`config.mk`:
```
export PLATFORM = asap7
export DESIGN_NAME = mem_arbiter
export DESIGN_NICKNAME = d
export VERILOG_FILES = /design/src/rtl/mem_arbiter.sv
export SDC_FILE = /design/constraint.sdc
export NUM_CORES = 1
export LEC_CHECK = 0
export ABC_CLOCK_PERIOD_IN_PS = 415
export BUFFER_PORTS_ARGS = -buffer_cell BUFx2_ASAP7_75t_R
export CAP_MARGIN = 0
export CORE_MARGIN = 1.2
export CORE_UTILIZATION = 37
export CORNER = TC
export CTS_CLUSTER_SIZE = 10
export DETAILED_ROUTE_END_ITERATION = 10
export PLACE_DENSITY = 0.7
export SLEW_MARGIN = 20
export SYNTH_ARGS = -nofsm -noshare
export SYNTH_HDL_FRONTEND = slang
export SYNTH_SLANG_ARGS = --single-unit
```
`constraint.sdc`:
```
# times in ps, capacitances in fF
create_clock -name clk -period 415 [get_ports clk]
set_input_delay 62.25 -clock clk [delete_from_list [all_inputs] [get_ports clk]]
set_output_delay 62.25 -clock clk [all_outputs]
set_load 2 [all_outputs]
```
`src/rtl/mem_arbiter.sv`:
```
// Shares one pipelined main memory between the I-cache fill path and the D-cache fill/write path.
// Fills issue the block's word addresses back to back and steer returned words to the owner.
module mem_arbiter #(
    parameter int unsigned WORDS = 8
) (
    input  logic                     clk,
    input  logic                     rst,
    input  logic                     i_req,
    input  logic [15:0]              i_addr,
    input  logic                     d_req,
    input  logic                     d_wr,
    input  logic [15:0]              d_addr,
    input  logic [15:0]              d_wdata,
    input  logic [15:0]              mem_data_in,
    input  logic                     mem_data_valid,
    output logic                     mem_enable,
    output logic                     mem_wr,
    output logic [15:0]              mem_addr,
    output logic [15:0]              mem_data_out,
    output logic [15:0]              fill_data,
    output logic [$clog2(WORDS)-1:0] fill_word,
    output logic                     i_fill_valid,
    output logic                     d_fill_valid,
    output logic                     i_done,
    output logic                     d_done,
    output logic                     busy
);

    localparam int unsigned WW = $clog2(WORDS);
    localparam logic [WW:0] IssEnd = (WW + 1)'(WORDS);
    localparam logic [WW-1:0] RcvLast = WW'(WORDS - 1);
    localparam logic [15:0] BaseMask = ~16'(2 * WORDS - 1);

    typedef enum logic [1:0] {StIdle, StIFill, StDFill, StDWrite} state_e;

    state_e        state_q;
    logic [WW:0]   iss_q;
    logic [WW-1:0] rcv_q;
    logic [15:0]   base_q;
    logic          last_d_q;

    logic d_pend;
    logic grant_d;
    logic in_fill;
    logic fill_hit;
    logic last_word;

    assign d_pend    = d_req | d_wr;
    // On a tie, D wins unless the previous grant already went to D.
    assign grant_d   = d_pend & (~i_req | ~last_d_q);
    assign in_fill   = (state_q == StIFill) | (state_q == StDFill);
    assign fill_hit  = in_fill & mem_data_valid;
    assign last_word = (rcv_q == RcvLast);

    always_ff @(posedge clk) begin
        if (rst) begin
            state_q  <= StIdle;
            iss_q    <= '0;
            rcv_q    <= '0;
            base_q   <= '0;
            last_d_q <= 1'b0;
        end else begin
            case (state_q)
                StIdle: begin
                    if (grant_d) begin
                        last_d_q <= 1'b1;
                        if (d_wr) begin
                            state_q <= StDWrite;
                        end else begin
                            state_q <= StDFill;
                            base_q  <= d_addr & BaseMask;
                            iss_q   <= '0;
                            rcv_q   <= '0;
                        end
                    end else if (i_req) begin
                        last_d_q <= 1'b0;
                        state_q  <= StIFill;
                        base_q   <= i_addr & BaseMask;
                        iss_q    <= '0;
                        rcv_q    <= '0;
                    end
                end
                StIFill, StDFill: begin
                    if (iss_q != IssEnd) begin
                        iss_q <= iss_q + 1'b1;
                    end
                    if (mem_data_valid) begin
                        rcv_q <= rcv_q + 1'b1;
                        if (last_word) begin
                            state_q <= StIdle;
                        end
                    end
                end
                StDWrite: state_q <= StIdle;
                default:  state_q <= StIdle;
            endcase
        end
    end

    always_comb begin
        mem_enable   = 1'b0;
        mem_wr       = 1'b0;
        mem_addr     = '0;
        mem_data_out = '0;
        fill_data    = mem_data_in;
        fill_word    = '0;
        i_fill_valid = 1'b0;
        d_fill_valid = 1'b0;
        i_done       = 1'b0;
        d_done       = 1'b0;
        busy         = (state_q != StIdle);

        if (in_fill && (iss_q != IssEnd)) begin
            mem_enable = 1'b1;
            mem_addr   = base_q + 16'({iss_q, 1'b0});
        end

        if (fill_hit) begin
            fill_word    = rcv_q;
            i_fill_valid = (state_q == StIFill);
            d_fill_valid = (state_q == StDFill);
            i_done       = (state_q == StIFill) & last_word;
            d_done       = (state_q == StDFill) & last_word;
        end

        if (state_q == StDWrite) begin
            mem_enable   = 1'b1;
            mem_wr       = 1'b1;
            mem_addr     = d_addr;
            mem_data_out = d_wdata;
            d_done       = 1'b1;
        end
    end

endmodule

```
* Word-level counts from Yosys, hierarchy flattened
Index checks and enable logic that the tools add are counted.
** Storage, ports and cells
- Register bits after elaboration :: 26
- Output and inout port bits :: 58
- Logic and storage cells :: 72
** Cells by class
- Reduce and logical (&&, ||, !) cells :: 11
- Muxes and demuxes :: 33
- $add $sub $neg :: 3
- Bitwise logic cells :: 9
- Equality and inequality tests :: 11
** Operators by type and width (number)
- 16-bit 2-to-1 mux :: 6
- 16-bit by 5-bit adder with 16-bit output :: 1
- 4-bit 2-to-1 mux :: 4
- 3-bit 2-to-1 mux :: 5
- 1-bit 2-to-1 mux :: 11
- 2-bit 2-to-1 mux :: 4
- 2-bit inequality test, second input constant :: 4
- 4-bit case mux with 2 select lines :: 1
- 4-bit AND reduction :: 2
- 3-bit inequality test, second input constant :: 2
- 2-bit case mux with 3 select lines :: 1
- 3-bit case mux with 2 select lines :: 1
- 3-bit AND reduction :: 2
- 2-bit nonzero test :: 3
- 4-bit by 1-bit adder with 4-bit output, second input constant :: 1
- 1-bit bitwise AND :: 4
- 2-bit == test, second input constant :: 2
- 4-bit inequality test, second input constant :: 1
- 3-bit by 1-bit adder with 3-bit output, second input constant :: 1
- 3-bit == test, second input constant :: 1
- 1-bit bitwise OR :: 3
- 2-bit by 1-bit == test with 1-bit output, second input constant :: 1
- 2-bit logical NOT :: 1
- 1-bit inverter :: 2
- 3 further kinds :: 3

* Longest topological paths before layout
- Depth in word-level cells :: 5
- Depth in mapped cells :: 8
- Gate-level depth less buffers :: 6

* Worst setup path after synthesis
OpenSTA, ideal clock, no wires.
- Path kind :: reg-to-output
- Start :: register base_q[4]
- End :: output port mem_addr[13]
- Path buffers :: 0
- Arrival :: 286.6 ps
- Required time :: 352.8 ps
- Cell stages (with the launch flop) :: 6
- Slack :: 66.1 ps
- Path through :: DFFHQNx1 > OR5x1 > OR4x1 > OR3x2 > XOR2x2 > AO32x1
** On the way
- Longest elaborated chain between the ends :: 3
** Ends and longest elaborated chain
- start: declaration :: line 39 : logic [15:0] base_q;
- start signal: assignment :: line 71 : base_q <= d_addr & BaseMask;
- start signal: assignment :: line 78 : base_q <= i_addr & BaseMask;
- 16-bit by 5-bit adder with 16-bit output :: line 115 : mem_addr = base_q + 16'({iss_q, 1'b0});
- 16-bit 2-to-1 mux :: line 113 : if (in_fill && (iss_q != IssEnd)) begin
- 16-bit 2-to-1 mux :: line 126 : if (state_q == StDWrite) begin
- end: declaration :: line 18 : output logic [15:0] mem_addr,
Every way passes these cells.

* Worst setup path after layout
- Start :: register iss_q[3]
- End :: output port mem_addr[15]
** On the way
- Longest elaborated chain between the ends :: 4
- Elaborated cells between the ends (all ways) :: 5
- Classes of those cells :: 1 x add/sub; 1 x eq/ne; 2 x mux; 1 x reduce/logical
** Ends and longest elaborated chain
- start: declaration :: line 37 : logic [WW:0] iss_q;
- start signal: assignment :: line 85 : iss_q <= iss_q + 1'b1;
- branches (longest 2 deep; another with 16-bit by 5-bit adder with 16-bit output)
- 16-bit 2-to-1 mux * :: line 113
- 16-bit 2-to-1 mux * :: line 126
Every way passes the cells marked *.

==> metrics list <==
- Summing internal, switching and leakage power gives 0.2093 mW.
- For this block, the initial DRC count from the detailed router was 75.
- The setup path with the least slack is of type reg2out.
- The placed instances occupy a cell area of 32.40 um2.
- Across the routed clock network, the largest skew measured is 3.485 ps.
- Clock share of power: 0.152
- Clock tree synthesis found a total of 22 sinks.
- The smallest clock period supported by the final layout is computed as 401.5 ps.
- Req. time, crit path: 353 ps
* Standard cell core area: 67.36 um2
* Per-instance average area after synthesis: 0.1114 um2
- Slew HR: 0.6719
- Of the total synthesized cell area, the portion taken by XOR and XNOR cells is 0.02451.
- Fraction of the cycle the final worst path needs: 0.9675
- Warnings from Yosys: 1
- By area the synthesized netlist is led by DFFHQNx1 (25%), AND2x2 (11%), BUFx2 (8.9%).
* CP delay by family, top: simple AND/OR/NAND/NOR gates
- Simple-gate share of the synthesized area: 0.3192
- Setup total negative slack on the finished layout was measured at 0 ps.
* Synthesized area: 26.17 um2
- In this run the core area contains 30 standard-cell rows.
* Final Core Density: 0.4955
* Data arrival time of the critical path: 339 ps
* Total number of vias: 2379
- The internal portion of the total power is 0.1345 mW.
- Die outline width: 10.81 um
- Post-synthesis cell type count: 27
- Proportion of synthesized chip area in sequential cells: 0.2451
- Initial core utilization: 0.3885
- Relative to the synthesized area, the layout overhead comes to 27.52%.
- Hold buffer count at CTS: 0
* Remaining DRCs: 0
- CP peak stage delay: 60 ps
- The synthesized design spends more area on one cell type than any other, namely DFFHQNx1.
- For this design the top-level I/O count stands at 128.
- Vias in the first global route: 2215
- Worst vdd rail ir drop: 1.666 mV
- Fraction of registers with async set or reset after synthesis: 0
* Maxcap violations: 0
- Static timing analysis puts the maximum clock frequency at 2491 MHz.
- Summed over all nets, the switching power comes to 0.07477 mW.
- Final WL: 647 um
* Final ANT Viol Nets: 0
- Initial DRT Pass Iterations: 4
- The final-report max-slew violation count was 0.
* Clock latency at the later pin of the worst-skew pair: 48 ps
- Number of buffers added on ports: 91
* Predominant post-synthesis flop cell: DFFHQNx1
- Slowest stage cell on the critical path: DFFHQNx1
- Root Buffer: BUFx2
- After detailed routing, the average wire length per cell comes to 1.763 um.
* Clock tree from TritonCTS: done
- The share of synthesized area in the top cell type comes to 0.2451.
* First-pass GRT wire length: 979 um
* Layout cell share with drive strength beyond 1: 0.5635
- After clock tree synthesis, the clock-pin slew on the worst setup and hold paths is 38 ps.
- WP buf/inv: 1
* Transition time at the pin with the least slew margin: 105.0 ps
- Post-synthesis cell count: 235
* Net count reported at finish: 378
* Net Sw Frac: 0.3572
* PwrDens: 6271 nW/um2
- Unrepaired setup endpoints after global routing: true
* Total routing resource utilization after global routing: 0.06483
- Net count after synthesis: 305
- Once layout is done, the placed cells without fillers occupy 33.37 um2.
- Result of the run: finished, final reports clean
- Number of H-tree branching levels: 1
- Chip height: 10.81 um
- The die covers 116.9 um2.
* Worst Setup End Kind: primary output
* Leakage dissipation: 31.29 nW
- TritonCTS created 3 clock buffers.
- Post-detailed-route via-to-cell ratio: 6.482
* Routability congestion estimate from global placement: 0.5428
- Maximum net fanout on the critical path: 6
- Ordered list of cells on the worst path: OR5x1, OR4x1, OR3x2, OR3x1, AO32x1, BUFx3
- Setup violations remaining at the end of the flow were counted as 0.
- The worst hold path belongs to the class in2reg.
- Sequential share of power: 0.398
- Worst hold margin: 32.92 ps
- Fillers: 390
- The total count of hold-check failures in the final report was 0.
- Dominant combinational cell family by area after synthesis: simple AND/OR/NAND/NOR gates
- After legalization and detailed placement, the total HPWL measured 513.9 um.
* Maximum clock insertion buffer count: 2
- Synthesized flop and latch total: 22
- Startpoint type of the worst setup path: register
* Synthesized-area fraction occupied by ao, oa, aoi and oai cells: 0.2969
- Entering global routing, the biggest net connects 25 pins.
- The number of antenna diodes in the final layout is 0.
- Of the total synthesized cell area, the portion taken by full adders, half adders and majority gates is 0.
* Share of total power in combinational logic: 0.451
* Overflow left after global routing: 0
[layer usage]
metal / share of wire / GRT usage / routed length [um]
M2: 0.36 / 0.1369 / 235
M4: 0.15 / 0.02445 / 94
M5: 0.066 / 0.03234 / 43
M7: 0 / 0 / 0
M6: 0 / 0.001130 / 0
M3: 0.42 / 0.1228 / 273
[worst reg2reg max path, stage delays in order (launching register included)]
cell and delay [ps]:
DFFHQNx1 84, XOR2x2 53, OA31x2 55, AO21x1 42, AO21x1 30, AOI21x1 11
[power by group through the flow]
| stage | registers [mW] | logic [mW] | clock network [mW] |
|---|---|---|---|
| after floorplan | 0.0830 | 0.0773 | 0 |
| after global placement | 0.0867 | 0.0905 | 0 |
| after detailed placement | 0.0869 | 0.0910 | 0 |
| after CTS | 0.0832 | 0.0938 | 0.0318 |
| after global routing | 0.0840 | 0.0989 | 0.0337 |
| final | 0.0832 | 0.0943 | 0.0317 |
[cell usage in the layout (no fill, tap or decap), drive strengths merged, types with 4 or more instances in the layout]
cell type  instances
INV               13
AOI21              5
OR2               11
AO21              20
OAI21              7
DFFHQN            22
BUF              105
OA211             13
AND3              10
OA21               4
AO22               4
AO32              12
NAND2             23
AND2              32
OR3                9
[through the flow]
stage | setup slack [ps] | instances
5_1_grt | -0.8648 | 367
6_report | 13.49 | 367
4_1_cts | 3.102 | 364
3_3_place_gp | 43.09 | 356
3_5_place_dp | 39.40 | 356
2_1_floorplan | 66.11 | 235
[cells by family after synthesis]
group | count (synthesis)
buffers and inverters | 46
AO/OA/AOI/OAI | 69
flip-flops | 22
AND/OR/NAND/NOR | 94
XOR/XNOR | 4
[flip-flops by register name (all words and copies together) (netlist names)]
signal and count:
state_q 2, rcv_q 3, iss_q 4, base_q 12, last_d_q 1
[cells in the mapped netlist, types with 5 or more instances]
master and number:
AND2x2 32, OA211x2 13, AO32x1 12, OR2x2 11, AND3x1 10, INVx1 13, AOI21x1 5, BUFx2 32
NAND2x1 23, OAI21x1 7, AO21x1 20, DFFHQNx1 22, OR3x1 8
[cell type report]
cell class	instances	area, um2	area share
inverter	13	0.5686	0.01704
sequential	22	6.415	0.1922
clock buffer	4	0.3353	0.01005
timing repair buffer	101	7.538	0.2259
tap	60	1.750	0.05242
multi-input combinational	167	16.77	0.5024
[worst paths after layout]
kind	startpoint	endpoint	slack [ps]	depth (start not counted)
setup reg to reg	state_q[0]$_SDFFE_PP0P_	iss_q[3]$_SDFFE_PP0P_	128	5
hold reg to reg	rcv_q[0]$_SDFFE_PP0P_	rcv_q[0]$_SDFFE_PP0P_	64	1
setup / recovery	iss_q[3]$_SDFFE_PP0P_	mem_addr[15]	13	6
hold / removal	rst	iss_q[1]$_SDFFE_PP0P_	33	2
[repair_timing]
action / CTS / global route
pin swaps: 1 / 5
setup endpoints to repair: 3 / 3
cloned: 0 / 0
gates resized for setup: 0 / 2
setup buffers: 4 / 3
Power figures use the tool's default switching activity.
